--- config.mk ---
export PLATFORM = ihp-sg13g2
export DESIGN_NAME = entropy_conditioner
export DESIGN_NICKNAME = d
export VERILOG_FILES = /design/src/rtl/entropy_pkg.sv /design/src/rtl/health_monitor.sv /design/src/rtl/entropy_conditioner.sv
export SDC_FILE = /design/constraint.sdc
export NUM_CORES = 1
export LEC_CHECK = 0
export BUFFER_PORTS_ARGS = -buffer_cell sg13g2_buf_2
export CAP_MARGIN = 10
export CORE_AREA = 20 20 112 115
export DETAILED_ROUTE_END_ITERATION = 16
export DIE_AREA = 0 0 132 135
export GPL_ROUTABILITY_DRIVEN = 0
export GPL_TIMING_DRIVEN = 0
export PLACE_DENSITY = 0.61
export RECOVER_POWER = 100
export SYNTH_ARGS = -nofsm -noshare
export SYNTH_HDL_FRONTEND = slang
export SYNTH_SLANG_ARGS = --single-unit
--- constraint.sdc ---
create_clock -name i_clock -period 1.53 [get_ports i_clock]
set_clock_uncertainty 0.2 [all_clocks]
set_input_delay 0.153 -clock i_clock [delete_from_list [all_inputs] [get_ports i_clock]]
set_output_delay 0.153 -clock i_clock [all_outputs]
set_load 0.03 [all_outputs]
--- src/rtl/entropy_pkg.sv ---
// Shared definitions for the entropy conditioner: pair-state encoding,
// default health-test cutoffs and counter-width helpers.
package entropy_pkg;

  // Von Neumann pair tracker: nothing stored, or first bit of a pair stored
  typedef enum logic [0:0] {
    EMPTY = 1'b0,
    HALF  = 1'b1
  } pair_state_e;

  localparam int SYNC_STAGES_DEF     = 2;
  localparam int REP_CUTOFF_DEF      = 32;
  localparam int APT_WINDOW_DEF      = 512;
  localparam int APT_CUTOFF_DEF      = 410;
  localparam int STARTUP_SAMPLES_DEF = 1024;

  // Bits needed to hold the values 0..max_value (never less than one bit)
  function automatic int cnt_width(input int max_value);
    int w;
    w = $clog2(max_value + 1);
    if (w < 1) begin
      w = 1;
    end else begin
      w = w;
    end
    return w;
  endfunction

endpackage

--- src/rtl/health_monitor.sv ---
// Online health tests on the synchronised raw entropy bit: repetition count
// and adaptive proportion. Both failure flags are sticky until clear_fail.
// A failure detected in the same cycle as clear_fail keeps its flag set.
module health_monitor import entropy_pkg::*; #(
  parameter int REP_CUTOFF = REP_CUTOFF_DEF,
  parameter int APT_WINDOW = APT_WINDOW_DEF,
  parameter int APT_CUTOFF = APT_CUTOFF_DEF
) (
  input  logic clk,
  input  logic rst,
  input  logic sample_bit,
  input  logic sample_en,
  input  logic clear_fail,
  output logic rep_fail,
  output logic apt_fail
);

  localparam int REP_W   = cnt_width(REP_CUTOFF);
  localparam int IDX_W   = $clog2(APT_WINDOW);
  localparam int MATCH_W = cnt_width(APT_WINDOW);

  localparam logic [REP_W-1:0]   REP_ZERO  = REP_W'(0);
  localparam logic [REP_W-1:0]   REP_ONE   = REP_W'(1);
  localparam logic [REP_W-1:0]   REP_MAX   = REP_W'(REP_CUTOFF);
  localparam logic [IDX_W-1:0]   IDX_ZERO  = IDX_W'(0);
  localparam logic [IDX_W-1:0]   IDX_ONE   = IDX_W'(1);
  localparam logic [MATCH_W-1:0] MATCH_ZERO = MATCH_W'(0);
  localparam logic [MATCH_W-1:0] MATCH_ONE = MATCH_W'(1);
  localparam logic [MATCH_W-1:0] MATCH_MAX = MATCH_W'(APT_CUTOFF);

  logic [REP_W-1:0]   rep_cnt_r;
  logic               prev_bit_r;
  logic [IDX_W-1:0]   win_idx_r;
  logic               ref_bit_r;
  logic [MATCH_W-1:0] match_cnt_r;
  logic               rep_fail_r;
  logic               apt_fail_r;

  logic [REP_W-1:0]   rep_cnt_nxt_s;
  logic [MATCH_W-1:0] match_cnt_nxt_s;
  logic               ref_bit_nxt_s;
  logic               rep_hit_s;
  logic               apt_hit_s;

  // Repetition count: a zero count means "no previous sample" and loads 1
  always_comb begin
    rep_cnt_nxt_s = rep_cnt_r;
    if (rep_cnt_r == REP_ZERO) begin
      rep_cnt_nxt_s = REP_ONE;
    end else if (sample_bit == prev_bit_r) begin
      if (rep_cnt_r == REP_MAX) begin
        rep_cnt_nxt_s = REP_MAX;
      end else begin
        rep_cnt_nxt_s = rep_cnt_r + REP_ONE;
      end
    end else begin
      rep_cnt_nxt_s = REP_ONE;
    end
    rep_hit_s = sample_en && (rep_cnt_nxt_s == REP_MAX) && (rep_cnt_r != REP_MAX);
  end

  // Adaptive proportion: window index 0 latches the reference bit
  always_comb begin
    ref_bit_nxt_s   = ref_bit_r;
    match_cnt_nxt_s = match_cnt_r;
    if (win_idx_r == IDX_ZERO) begin
      ref_bit_nxt_s   = sample_bit;
      match_cnt_nxt_s = MATCH_ONE;
    end else if (sample_bit == ref_bit_r) begin
      if (match_cnt_r == MATCH_MAX) begin
        match_cnt_nxt_s = MATCH_MAX;
      end else begin
        match_cnt_nxt_s = match_cnt_r + MATCH_ONE;
      end
    end else begin
      match_cnt_nxt_s = match_cnt_r;
    end
    apt_hit_s = sample_en && (match_cnt_nxt_s == MATCH_MAX) && (match_cnt_r != MATCH_MAX);
  end

  // Counter state: cleared while idle or on a clear request, else advanced per sample
  always_ff @(posedge clk) begin
    if (rst) begin
      rep_cnt_r   <= REP_ZERO;
      prev_bit_r  <= 1'b0;
      win_idx_r   <= IDX_ZERO;
      ref_bit_r   <= 1'b0;
      match_cnt_r <= MATCH_ZERO;
    end else if (clear_fail || !sample_en) begin
      rep_cnt_r   <= REP_ZERO;
      prev_bit_r  <= prev_bit_r;
      win_idx_r   <= IDX_ZERO;
      ref_bit_r   <= ref_bit_r;
      match_cnt_r <= MATCH_ZERO;
    end else begin
      rep_cnt_r   <= rep_cnt_nxt_s;
      prev_bit_r  <= sample_bit;
      win_idx_r   <= win_idx_r + IDX_ONE;
      ref_bit_r   <= ref_bit_nxt_s;
      match_cnt_r <= match_cnt_nxt_s;
    end
  end

  // Sticky failure flags; a fresh detection outranks the clear request
  always_ff @(posedge clk) begin
    if (rst) begin
      rep_fail_r <= 1'b0;
      apt_fail_r <= 1'b0;
    end else begin
      if (rep_hit_s) begin
        rep_fail_r <= 1'b1;
      end else if (clear_fail) begin
        rep_fail_r <= 1'b0;
      end else begin
        rep_fail_r <= rep_fail_r;
      end
      if (apt_hit_s) begin
        apt_fail_r <= 1'b1;
      end else if (clear_fail) begin
        apt_fail_r <= 1'b0;
      end else begin
        apt_fail_r <= apt_fail_r;
      end
    end
  end

  assign rep_fail = rep_fail_r;
  assign apt_fail = apt_fail_r;

endmodule

--- src/rtl/entropy_conditioner.sv ---
// Entropy conditioner: synchronises the asynchronous raw bit, runs the health
// monitor on it and removes bias with a von Neumann extractor. Strobes are
// suppressed while any sticky failure flag is set.
// Optional macro ENTROPY_STARTUP_TEST_EN adds a startup test that must pass
// STARTUP_SAMPLES clean samples before the first strobe; without it
// o_startupDone is tied high.
module entropy_conditioner import entropy_pkg::*; #(
  parameter int SYNC_STAGES     = SYNC_STAGES_DEF,
  parameter int REP_CUTOFF      = REP_CUTOFF_DEF,
  parameter int APT_WINDOW      = APT_WINDOW_DEF,
  parameter int APT_CUTOFF      = APT_CUTOFF_DEF,
  parameter int STARTUP_SAMPLES = STARTUP_SAMPLES_DEF
) (
  input  logic i_clock,
  input  logic i_rst,
  input  logic i_enb,
  input  logic i_rawBit,
  input  logic i_clearFail,
  output logic o_ranBit,
  output logic o_ranValid,
  output logic o_repFail,
  output logic o_aptFail,
  output logic o_startupDone
);

  if ((SYNC_STAGES < 2) || (STARTUP_SAMPLES < 1) || (APT_WINDOW < 2) ||
      ((APT_WINDOW & (APT_WINDOW - 1)) != 0)) begin : g_param_check
    $error("entropy_conditioner: illegal parameter set");
  end

  logic [SYNC_STAGES-1:0] sync_r;
  logic                   sync_bit_s;
  pair_state_e            state_r;
  pair_state_e            state_nxt_s;
  logic                   first_r;
  logic                   first_nxt_s;
  logic                   pair_done_s;
  logic                   pair_bit_s;
  logic                   emit_s;
  logic                   ran_bit_r;
  logic                   ran_valid_r;
  logic                   rep_fail_s;
  logic                   apt_fail_s;
  logic                   startup_done_s;

  // Raw-bit synchroniser chain, free-running regardless of the enable
  always_ff @(posedge i_clock) begin
    if (i_rst) begin
      sync_r <= {SYNC_STAGES{1'b0}};
    end else begin
      sync_r <= {sync_r[SYNC_STAGES-2:0], i_rawBit};
    end
  end

  assign sync_bit_s = sync_r[SYNC_STAGES-1];

  health_monitor #(
    .REP_CUTOFF (REP_CUTOFF),
    .APT_WINDOW (APT_WINDOW),
    .APT_CUTOFF (APT_CUTOFF)
  ) u_health (
    .clk        (i_clock),
    .rst        (i_rst),
    .sample_bit (sync_bit_s),
    .sample_en  (i_enb),
    .clear_fail (i_clearFail),
    .rep_fail   (rep_fail_s),
    .apt_fail   (apt_fail_s)
  );

`ifdef ENTROPY_STARTUP_TEST_EN
  localparam int SU_W = cnt_width(STARTUP_SAMPLES);
  localparam logic [SU_W-1:0] SU_ZERO = SU_W'(0);
  localparam logic [SU_W-1:0] SU_ONE  = SU_W'(1);
  localparam logic [SU_W-1:0] SU_LAST = SU_W'(STARTUP_SAMPLES - 1);

  logic [SU_W-1:0] su_cnt_r;
  logic            startup_done_r;

  // Startup test: count clean enabled samples, restart while a failure is flagged
  always_ff @(posedge i_clock) begin
    if (i_rst || !i_enb) begin
      su_cnt_r       <= SU_ZERO;
      startup_done_r <= 1'b0;
    end else if (rep_fail_s || apt_fail_s) begin
      su_cnt_r       <= SU_ZERO;
      startup_done_r <= startup_done_r;
    end else if (!startup_done_r) begin
      su_cnt_r       <= su_cnt_r + SU_ONE;
      startup_done_r <= (su_cnt_r == SU_LAST);
    end else begin
      su_cnt_r       <= su_cnt_r;
      startup_done_r <= startup_done_r;
    end
  end

  assign startup_done_s = startup_done_r;
`else
  assign startup_done_s = 1'b1;
`endif

  // Von Neumann pair tracker: next state and the pair result
  always_comb begin
    state_nxt_s = state_r;
    first_nxt_s = first_r;
    pair_done_s = 1'b0;
    pair_bit_s  = first_r;
    if (!i_enb) begin
      state_nxt_s = EMPTY;
    end else begin
      case (state_r)
        EMPTY: begin
          state_nxt_s = HALF;
          first_nxt_s = sync_bit_s;
        end
        HALF: begin
          state_nxt_s = EMPTY;
          if (first_r != sync_bit_s) begin
            pair_done_s = 1'b1;
            pair_bit_s  = first_r;
          end else begin
            pair_done_s = 1'b0;
          end
        end
        default: begin
          state_nxt_s = EMPTY;
        end
      endcase
    end
    emit_s = pair_done_s && !rep_fail_s && !apt_fail_s && startup_done_s;
  end

  // Pair tracker state register
  always_ff @(posedge i_clock) begin
    if (i_rst) begin
      state_r <= EMPTY;
      first_r <= 1'b0;
    end else begin
      state_r <= state_nxt_s;
      first_r <= first_nxt_s;
    end
  end

  // Registered output strobe; the bit only changes when a strobe is emitted
  always_ff @(posedge i_clock) begin
    if (i_rst) begin
      ran_bit_r   <= 1'b0;
      ran_valid_r <= 1'b0;
    end else begin
      ran_valid_r <= emit_s;
      if (emit_s) begin
        ran_bit_r <= pair_bit_s;
      end else begin
        ran_bit_r <= ran_bit_r;
      end
    end
  end

  assign o_ranBit      = ran_bit_r;
  assign o_ranValid    = ran_valid_r;
  assign o_repFail     = rep_fail_s;
  assign o_aptFail     = apt_fail_s;
  assign o_startupDone = startup_done_s;

endmodule
Yosys cells after proc, flatten, opt, wreduce, memory -nomap -nowiden
Cells that the tools add are included.
{ "totals": {"regBits": 35, "latch_bits": 0, "mem_bits_rw": 0, "mem_bits_ro": 0, "wordCells": 58, "mem_count": 0} }
{ "op_classes": {"addsub": 3, "multipliers": 0, "div_mod_pow": 0, "n_lt_le_gt_ge": 0, "n_eq_ne": 9, "n_shift": 0, "n_mux": 13, "n_bitwise": 3, "reduce_logical": 18} }
{ "op_table": {"columns": ["op", "n"], "rows": [
  ["$mux W10", 3],
  ["$eq A10 B9 Y1 const B", 2],
  ["$mux W6", 3],
  ["$eq A6 B6 Y1 const B", 2],
  ["$add A10 B1 Y10 const B", 1],
  ["$ne A10 B9 Y1 const B", 1],
  ["$add A9 B1 Y9 const B", 1],
  ["$logic_not A9 Y1", 1],
  ["$add A6 B1 Y6 const B", 1],
  ["$logic_and A1 B1 Y1", 6],
  ["$logic_not A6 Y1", 1],
  ["$mux W1", 6],
  ["$ne A6 B6 Y1 const B", 1],
  ["$reduce_and A2 Y1", 2],
  ["$reduce_bool A2 Y1", 2],
  ["$reduce_or A2 Y1", 2],
  ["$logic_not A1 Y1", 3],
  ["$not A1 Y1", 3],
  ["$eq A1 B1 Y1", 2],
  ["$pmux W1 S2", 1],
  ["$logic_or A1 B1 Y1", 1],
  ["$ne A1 B1 Y1", 1]
]} }

Depth between registers and ports, before layout
Gate-level depths: netlist of the first run.
{ "depth": {"word_depth": 8, "ltp_mapped": 5, "mapped_depth_nobuf": 4} }

By module
From an unflattened synthesis of the first run, not the netlist that was laid out.
{ "unflattened": {"cells_unflattened": 164, "hier_area_um2": 3024.6} }
{ "by_module_without_submodules": {"columns": ["mod", "instances", "cells_per_inst", "area_per_inst_um2", "seq_area_each_um2"], "rows": [
  ["health_monitor", 1, 138, 2520.2, 1420.7],
  ["entropy_conditioner", 1, 26, 504.4, 293.9]
]} }

Worst setup path after synthesis of the first run
No wires, ideal clock.
{ "synth_path": {"path_type": "reg-to-reg", "start": "register sync_r[1]", "end": "register u_health.match_cnt_r[9]", "setup_time_ns": 0.120, "t_arrival_ns": 0.813, "required_time_ns": 1.210, "path_slack_ns": 0.397, "stages_incl_launch_ff": 6, "n_path_buf": 1, "synth_period_minus_slack_ns": 1.133, "path_cell_list": "dfrbpq_1 > buf_16 > xor2_1 > nor4_1 > xnor2_1 > nor2_1"} }
{ "synth_between": {"elab_chain_cells": 3} }
{ "synth_rtl": {"columns": ["item", "line", "rtl"], "rows": [
  ["start: declaration", "entropy_conditioner.sv:31", "logic [SYNC_STAGES-1:0] sync_r;"],
  ["start signal: assignment", "entropy_conditioner.sv:49", "sync_r <= {SYNC_STAGES{1'b0}};"],
  ["start signal: assignment", "entropy_conditioner.sv:51", "sync_r <= {sync_r[SYNC_STAGES-2:0], i_rawBit};"],
  ["$eq A1 B1 Y1", "health_monitor.sv:69", "end else if (sample_bit == ref_bit_r) begin"],
  ["$mux W10", "health_monitor.sv:69", null],
  ["$mux W10", "health_monitor.sv:66", "if (win_idx_r == IDX_ZERO) begin"],
  ["end signal: assignment", "health_monitor.sv:100", "match_cnt_r <= match_cnt_nxt_s;"],
  ["end: declaration", "health_monitor.sv:35", "logic [MATCH_W-1:0] match_cnt_r;"]
]} }
No other way between the ends.
A chain may end at the register's enable or synchronous reset.

Worst setup path in the final report of the first run
{ "layout_path": {"start": "input port i_rst", "end": "register u_health.match_cnt_r[9]"} }
{ "layout_between": {"elab_chain_cells": 1} }
{ "layout_rtl": {"columns": ["item", "line", "rtl"], "rows": [
  ["start: declaration", "entropy_conditioner.sv:15", "input logic i_rst,"],
  ["$reduce_or A2 Y1 (no source line)", null, null]
]} }
No other way between the ends.

==> results of run 1 <==
layer usage:
| layer | global-route usage | wire length, µm | up-vias | share of wire |
|---|---|---|---|---|
| Metal1 | - | - | 681 | - |
| Metal3 | 0.0496 | 1710 | 6 | 0.42 |
| Metal4 | 0 | 16 | 0 | 0.0039 |
| Metal2 | 0.0963 | 2340 | 491 | 0.58 |
| Metal5 | 0 | 0 | - | 0 |
worst reg2reg max path: cells and delay by family (launching register included):
kind / cells / stage delay [ps]
DFF: 1 / 230
buffers and inverters: 2 / 240
and+or+nand+nor: 4 / 520
power groups by stage:
stage               Sequential [mW]  Combinational (mW)  Clock (mW)
detailed placement             1.27              0.0555           0
CTS                            1.25              0.0618       0.464
finish                         1.25              0.0629       0.443
floorplan                      1.27              0.0422           0
global route                   1.25              0.0704       0.498
global placement               1.27              0.0533           0
area by class of cell:
| class | count | share of cell area |
|---|---|---|
| plain buffers | 6 | 0.0228 |
| clock buffers | 9 | 0.0357 |
| clock inverters | 5 | 0.00745 |
| inverters | 7 | 0.0104 |
| multi-input cells | 120 | 0.340 |
| flip-flops and latches | 35 | 0.469 |
| tie cells | 36 | 0.0715 |
| repair buffers | 16 | 0.0427 |
how the worst max path moves through the flow:
| stage | depth (start not counted) | slack (ps) | to | startpoint |
|---|---|---|---|---|
| after floorplan | 5 | 400 | u_health.match_cnt_r[9]$_SDFF_PP0_ | sync_r[1]$_SDFF_PP0_ |
| after detailed placement | 7 | 180 | u_health.match_cnt_r[6]$_SDFF_PP0_ | i_enb |
| after global placement | 5 | 270 | u_health.match_cnt_r[9]$_SDFF_PP0_ | sync_r[1]$_SDFF_PP0_ |
| after CTS | 8 | 50 | u_health.match_cnt_r[6]$_SDFF_PP0_ | i_enb |
| after global routing | 8 | 30 | u_health.match_cnt_r[6]$_SDFF_PP0_ | i_enb |
| final | 8 | 140 | u_health.match_cnt_r[9]$_SDFF_PP0_ | i_rst |
kinds of logic after synthesis:
kind of cell / Yosys count / synth area share
muxes: 2 / 0.0129
DFF: 35 / 0.556
xor gates and xnor gates: 27 / 0.127
AOI/OAI and AO/OA: 9 / 0.0300
and+or+nand+nor: 82 / 0.232
buffers and inverters: 13 / 0.0394
other: 1 / 0.00235
synthesized netlist by cell type (2+ instances only):
cell	n	share of area
dfrbpq_1	35	0.56
nor2_1	29	0.068
xnor2_1	16	0.075
xor2_1	11	0.052
nand3_1	10	0.029
nand2_1	8	0.019
nor4_1	8	0.028
inv_1	7	0.012
nand2b_1	6	0.018
nor2b_1	5	0.015
nor3_1	5	0.015
a21oi_1	4	0.012
buf_1	4	0.0094
nand4_1	4	0.014
a21o_1	3	0.012
and2_1	3	0.0088
and4_1	3	0.014
mux2_2	2	0.013
o21ai_1	2	0.0059
registers in the layout, indices dropped and copies added, names as in the netlist, 2 cells and up:
register / flops
u_health.match_cnt_r: 10
u_health.win_idx_r: 9
u_health.rep_cnt_r: 6
sync_r: 2
through the flow:
step | cells | hold slack [ps]
floorplan | 204 | 43.1
global placement | 211 | 48.4
detailed placement | 215 | 51.5
CTS | 233 | 62.1
global route | 234 | 67.5
finish | 234 | 60.0
timing repair:
action	4_1_cts	5_1_grt
endpoints found under the hold margin	5	0
gates resized for setup	0	1
hold buffers	4	0
setup buffers	0	1
setup endpoints to repair	0	9
==> results.yml, run 1 <==
placed_design:
  pre_cts_slack_ps: 176
  post_dp_cell_area_um2: 3430
  dp_hpwl_um: 2960
  port-buffer-count: 7
worst_setup_path:
  critPathMostFrequentCell: "buf_1"
  r2r_setup_slack_ps: 220
  cp_top_family: "buffers and inverters"
  cp_cell_sequence: "dlygate4sd3_1, buf_1, buf_1, nand2b_1, nand2b_1, buf_2, buf_1, nor2_1"
  timing.rr.end: "u_health.match_cnt_r[9]$_SDFF_PP0_"
  slowest_stage: "dlygate4sd3_1"
  crit_required_ps: 1430
  path_class: "input pin to flop"
  arrival_ps: 1290
  end_kind: "flop"
  critPathMaxFanout: 8
  slowest_delay_ps: 360
  path_buf_inv: 5
  reg2reg_from: "u_health.win_idx_r[4]$_SDFF_PP0_"
  cp-start-kind: "input pin"
  r2r_cells: 6
min_path:
  worstHoldStart: "sync_r[0]$_SDFF_PP0_"
  hold_path_depth: 1
  min_to: "sync_r[1]$_SDFF_PP0_"
  hp-class: "flop to flop"
floorplanning:
  chipHeight_um: 135
  dieArea_um2: 17800
  start_util: 0.371
  ios: 10
  taps: 0
  rows: 24
  die_x_um: 132
  core_um2: 8320
global_routing:
  antenna_found_initial: 0
  grt_max_degree: 9
  gr-total-overflow: 0
  grt_pass1_vias: 1183
  grt_pass1_wl_um: 6850
  track_usage: 0.0348
cells_and_area:
  finalNetCount: 236
  seq_area_um2: 1710
  final_common_cell: "tiehi"
  area_growth_pct: 18.5
  fill_cells: 518
  fin_util: 0.439
  drive_gt1_frac: 0.0684
  layout_common_cells: "tiehi, dfrbpq_1, nor2_1"
  design_area_um2: 3650
  antenna_cells: 0
  multi_input_area_um2: 1240
power:
  finalPower_mw: 1.76
  power.leakage_nw: 301
  pwr-share-seq: 0.712
  power_density_nw_per_um2: 481
  p_int_mw: 1.50
  p_comb_frac: 0.036
  clock_power_share: 0.252
  swShare: 0.147
  switchingPower_mw: 0.258
  irDropWorstVdd_uv: 3560
drt:
  drt_iter0_markers: 45
  dr.pass1.iters: 4
  viasPerCell: 5.03
  wire_per_inst_um: 17.4
  wl_um: 4060
  num_vias: 1178
  drc: 0
  drtAntennaViolNets: 0
yosys:
  synth_cell_types: 23
  netlist_area_um2: 3080
  synth_seq_cells: 35
  ys_warn_count: 1
  synthCells: 169
  synth-main-ff-cell: "dfrbpq_1"
  avgSynthCellArea_um2: 18.2
  ys_seq_area_frac: 0.556
clocking:
  cts-buffers-inserted: 9
  htreeDepth: 3
  path_clk_slew_ps: 40
  clock_path_buffers: 2
  cts_tree: "built"
  clk_root_buffer_cell: "buf_4"
  cts.sinks: 35
  insertion_delay_ps: 220
timing:
  hold_viol: 0
  finalSetupTns_ps: 0
  rsz0062_at_grt: "false"
  final-max-slew-violation-count: 0
  slew_headroom: 0.919
  layout_setup_ws_ps: 136
  setup_violations: 0
  max_freq_ghz: 0.717
  tightest_slew_ps: 202
  post-route-period-util: 0.911
  period_minus_slack_ps: 1390
  fanout_violations: 0
status:
  status: "complete, no violations"
run:
  drv_cap: 0
Power figures use the tool's default switching activity.
==> run 2, diff against run 1 <==
--- a/config.mk
+++ b/config.mk
@@ -12,7 +12,6 @@
 export DIE_AREA = 0 0 132 135
 export GPL_ROUTABILITY_DRIVEN = 0
 export GPL_TIMING_DRIVEN = 0
-export PLACE_DENSITY = 0.61
 export RECOVER_POWER = 100
 export SYNTH_ARGS = -nofsm -noshare
 export SYNTH_HDL_FRONTEND = slang
==> run 2 against run 1 <==
  * Register-to-register slack got worse by 60 ps
  * Utilization fell by 0.50 points
  * Fmax fell by 0.17%
  * Clock-buffer cell count is the same
  * Sequential share of layout area rose by 0.54 points
  * Global-route usage is 0.086 points lower
  * Critical endpoint is now u_health.match_cnt_r[6]$_SDFF_PP0_
==> results.yml, run 2 (synthesis results as in run 1) <==
power:
  power_density_nw_per_um2: 485
  irDropWorstVdd_uv: 1860
  power.leakage_nw: 302
  finalPower_mw: 1.75
clocking:
  insertion_delay_ps: 230
  htreeDepth: 3
  clk_root_buffer_cell: "buf_4"
  cts-buffers-inserted: 9
  cts_tree: "built"
  clock_path_buffers: 2
  cts_resized: 0
  cts.sinks: 35
  path_clk_slew_ps: 40
placed_design:
  dp_hpwl_um: 2930
  port-buffer-count: 7
min_path:
  worstHoldStart: "sync_r[0]$_SDFF_PP0_"
  hp-class: "flop to flop"
  min_to: "sync_r[1]$_SDFF_PP0_"
  hold_path_depth: 1
timing:
  fanout_violations: 0
  slew_headroom: 0.921
  post-route-period-util: 0.913
  rsz0062_at_grt: "false"
  tightest_slew_ps: 199
  setup_violations: 0
  max_freq_ghz: 0.716
  hold_viol: 0
  period_minus_slack_ps: 1400
  hold_ws_ps: 61.6
  finalSetupTns_ps: 0
  final-max-slew-violation-count: 0
worst_setup_path:
  end_kind: "flop"
  reg2reg_from: "sync_r[1]$_SDFF_PP0_"
  arrival_ps: 1300
  timing.rr.end: "u_health.match_cnt_r[9]$_SDFF_PP0_"
  r2r_cells: 6
  cp_cell_sequence: "dlygate4sd3_1, buf_2, nor2b_1, nand2b_1, nand2b_1, buf_1, buf_1, nor2_1"
  crit_required_ps: 1430
  cp-start-kind: "input pin"
  slowest_stage: "dlygate4sd3_1"
  r2r_setup_slack_ps: 160
  slowest_delay_ps: 350
  path_class: "input pin to flop"
  cp_top_family: "buffers and inverters"
  critPathMaxFanout: 8
  path_buf_inv: 4
drt:
  wire_per_inst_um: 17.0
  wl_um: 3970
  viasPerCell: 5.05
  num_vias: 1182
  drt_iter0_markers: 44
  drc: 0
  dr.pass1.iters: 4
  drtAntennaViolNets: 0
cells_and_area:
  reg_top3: "u_health.match_cnt_r (10), u_health.win_idx_r (9), u_health.rep_cnt_r (6)"
  regMostFlops: "u_health.match_cnt_r"
  finalNetCount: 236
  antenna_cells: 0
  drive_gt1_frac: 0.0598
  final_common_cell: "tiehi"
  largest_reg_flops: 10
  layout_common_cells: "tiehi, dfrbpq_1, nor2_1"
  area_growth_pct: 17.2
floorplanning:
  core_um2: 8320
  die_x_um: 132
  ios: 10
  start_util: 0.371
  chipHeight_um: 135
  taps: 0
  dieArea_um2: 17800
  rows: 24
global_routing:
  grt_pass1_vias: 1164
  track_usage: 0.0339
  antenna_found_initial: 0
  grt_max_degree: 9
  gr-total-overflow: 0
  grt_pass1_wl_um: 6480
status:
  status: "complete, no violations"
run:
  drv_cap: 0
run 2: layout make-up:
| class | count | area [µm²] |
|---|---|---|
| plain buffers | 6 | 43.5 |
| clock buffers | 9 | 131 |
| clock inverters | 5 | 27.2 |
| fillers | 524 | 4700 |
| inverters | 7 | 38.1 |
| multi-input cells | 120 | 1240 |
| flip-flops and latches | 35 | 1710 |
| tie cells | 36 | 261 |
| repair buffers | 16 | 158 |
run 2: how the worst max path moves through the flow:
stage | from | to | cells after the start
floorplan | sync_r[1]$_SDFF_PP0_ | u_health.match_cnt_r[9]$_SDFF_PP0_ | 5
global placement | sync_r[1]$_SDFF_PP0_ | u_health.match_cnt_r[9]$_SDFF_PP0_ | 5
detailed placement | i_enb | u_health.match_cnt_r[8]$_SDFF_PP0_ | 7
CTS | i_enb | u_health.match_cnt_r[6]$_SDFF_PP0_ | 8
global route | i_enb | u_health.match_cnt_r[8]$_SDFF_PP0_ | 8
finish | i_enb | u_health.match_cnt_r[6]$_SDFF_PP0_ | 8
run 2: repair_timing:
item                       CTS  global route
hold buffers                 4             0
hold endpoints to repair     5             0
setup buffers                0             1
setup endpoints to repair    0             2
run 2: metrics by stage:
step	area (µm²)	instances	setup WS, ps	utilization
6_report	3610	234	134	0.434
5_1_grt	3610	234	35.3	0.434
4_1_cts	3650	233	79.3	0.439
3_5_place_dp	3430	215	195	0.412
3_3_place_gp	3400	211	272	0.409
2_1_floorplan	3340	204	397	-
run 2: where the power goes:
part | total (mW) | switching (mW) | internal [mW]
Clock | 0.441 | 0.216 | 0.225
Sequential | 1.25 | 0.00508 | 1.25
Combinational | 0.0588 | 0.0337 | 0.0251
run 2: metal layers:
metal   global-route usage  wire length [µm]
Metal2              0.0980              2310
Metal3              0.0455              1630
Metal4                   0                27
Metal5                   0                 0
==> run 3, diff against run 2 <==
--- a/config.mk
+++ b/config.mk
@@ -5,11 +5,11 @@
 export SDC_FILE = /design/constraint.sdc
 export NUM_CORES = 1
 export LEC_CHECK = 0
-export BUFFER_PORTS_ARGS = -buffer_cell sg13g2_buf_2
+export BUFFER_PORTS_ARGS = -buffer_cell sg13g2_buf_1
 export CAP_MARGIN = 10
-export CORE_AREA = 20 20 112 115
+export CORE_AREA = 20 20 149 88
 export DETAILED_ROUTE_END_ITERATION = 16
-export DIE_AREA = 0 0 132 135
+export DIE_AREA = 0 0 169 108
 export GPL_ROUTABILITY_DRIVEN = 0
 export GPL_TIMING_DRIVEN = 0
 export RECOVER_POWER = 100
==> run 3 against run 2 <==
  * First-iteration DRC count decreased by 9.1%
  * Critical path depth unchanged
  * Total power decreased by 0.12%
  * Wire length increased by 2.5%
  * Largest cell class unchanged
  * Largest power group unchanged
==> results.yml, run 3 (synthesis results as in run 1) <==
clocking:
  cts_tree: "built"
  insertion_delay_ps: 220
  clock_path_buffers: 2
  path_clk_slew_ps: 40
  clk_root_buffer_cell: "buf_4"
  cts.sinks: 35
  cts-buffers-inserted: 9
  htreeDepth: 3
power:
  power.leakage_nw: 299
  switchingPower_mw: 0.249
  power_density_nw_per_um2: 477
  clock_power_share: 0.248
  pwr-share-seq: 0.716
  irDropWorstVdd_uv: 3090
  p_comb_frac: 0.036
  swShare: 0.142
  p_int_mw: 1.50
global_routing:
  grt_pass1_vias: 1217
  gr-total-overflow: 0
  track_usage: 0.0331
  grtUsagemetal4: 0
  gr-usage-metal3: 0.0498
  grt.busiest_layer: "Metal2"
  antenna_found_initial: 0
  grtUsagemetal2: 0.0868
  grt_max_degree: 9
  grt_pass1_wl_um: 6930
timing:
  finalSetupTns_ps: 0
  post-route-period-util: 0.920
  max_freq_ghz: 0.711
  slew_headroom: 0.915
  layout_setup_ws_ps: 123
  tightest_slew_ps: 214
  period_minus_slack_ps: 1410
  rsz0062_at_grt: "false"
  hold_viol: 0
  fanout_violations: 0
  setup_violations: 0
  final-max-slew-violation-count: 0
worst_setup_path:
  r2r_cells: 6
  arrival_ps: 1310
  critPathMaxFanout: 8
  path_class: "input pin to flop"
  end_kind: "flop"
  crit_required_ps: 1430
  cp-start-kind: "input pin"
floorplanning:
  rows: 17
  die_x_um: 169
  dieArea_um2: 18300
  taps: 0
  core_um2: 8270
  chipHeight_um: 108
  start_util: 0.373
  ios: 10
drt:
  drtAntennaViolNets: 0
  num_vias: 1185
  wire_per_inst_um: 17.3
  wl_um: 4070
  drc: 0
  dr.pass1.iters: 4
  viasPerCell: 5.04
  drt_iter0_markers: 40
cells_and_area:
  antenna_cells: 0
  reg_top3: "u_health.match_cnt_r (10), u_health.win_idx_r (9), u_health.rep_cnt_r (6)"
  finalNetCount: 237
  area_growth_pct: 18.9
  layout_common_cells: "tiehi, dfrbpq_1, nor2_1"
  fill_cells: 509
  drive_gt1_frac: 0.0553
  final_common_cell: "tiehi"
  fin_util: 0.443
  regMostFlops: "u_health.match_cnt_r"
  largest_reg_flops: 10
status:
  status: "complete, no violations"
placed_design:
  dp_hpwl_um: 2940
  pre_cts_slack_ps: 148
  port-buffer-count: 7
run:
  drv_cap: 0
min_path:
  hold_path_depth: 1
  hp-class: "flop to flop"
run 3: area by class of cell:
type                       count  area (µm²)  area share
sequential                    35        1710       0.468
multi-input combinational    120        1240       0.339
tie                           36         261      0.0713
timing repair buffer          17         169      0.0460
clock buffer                   9         131      0.0356
buffer                         6        81.6      0.0223
inverter                       7        38.1      0.0104
clock inverter                 5        27.2     0.00743
run 3: critical path, cell delays in order:
cell,delay [ps]
dlygate4sd3_1,350
buf_1,120
nor2b_2,160
nand2b_1,110
nand2b_1,100
buf_1,80
buf_1,150
nor2_1,90
run 3: through the flow:
step           total power, mW  hold slack (ps)  cells  area [µm²]
6_report                  1.75             60.1    235        3670
5_1_grt                   1.81             67.5    235        3670
4_1_cts                   1.76             63.2    234        3660
3_5_place_dp              1.32             50.8    215        3420
3_3_place_gp              1.32             48.2    211        3390
2_1_floorplan             1.31             43.1    204        3340
run 3: worst paths after layout:
kind | slack (ps) | startpoint | end
setup / recovery | 120 | i_enb | u_health.match_cnt_r[9]$_SDFF_PP0_
hold / removal | 60 | sync_r[0]$_SDFF_PP0_ | sync_r[1]$_SDFF_PP0_
setup reg to reg | 200 | u_health.win_idx_r[4]$_SDFF_PP0_ | u_health.match_cnt_r[9]$_SDFF_PP0_
hold reg to reg | 60 | sync_r[0]$_SDFF_PP0_ | sync_r[1]$_SDFF_PP0_
run 3: power by group through the flow:
stage | combinational (mW) | sequential, mW | clock, mW
4_1_cts | 0.0608 | 1.25 | 0.452
6_report | 0.0626 | 1.25 | 0.434
3_5_place_dp | 0.0542 | 1.27 | 0
3_3_place_gp | 0.0519 | 1.27 | 0
5_1_grt | 0.0710 | 1.25 | 0.486
2_1_floorplan | 0.0422 | 1.27 | 0
run 3: per-layer routing:
| metal | vias up | routed length, µm |
|---|---|---|
| Metal5 | - | 0 |
| Metal3 | 7 | 1670 |
| Metal1 | 684 | - |
| Metal2 | 494 | 2360 |
| Metal4 | 0 | 47 |
run 3: timing repair:
item,in CTS,in global routing
hold buffers,5,0
hold endpoints to repair,5,0
setup buffers,0,1
resized for setup,0,1
setup endpoints to repair,0,9
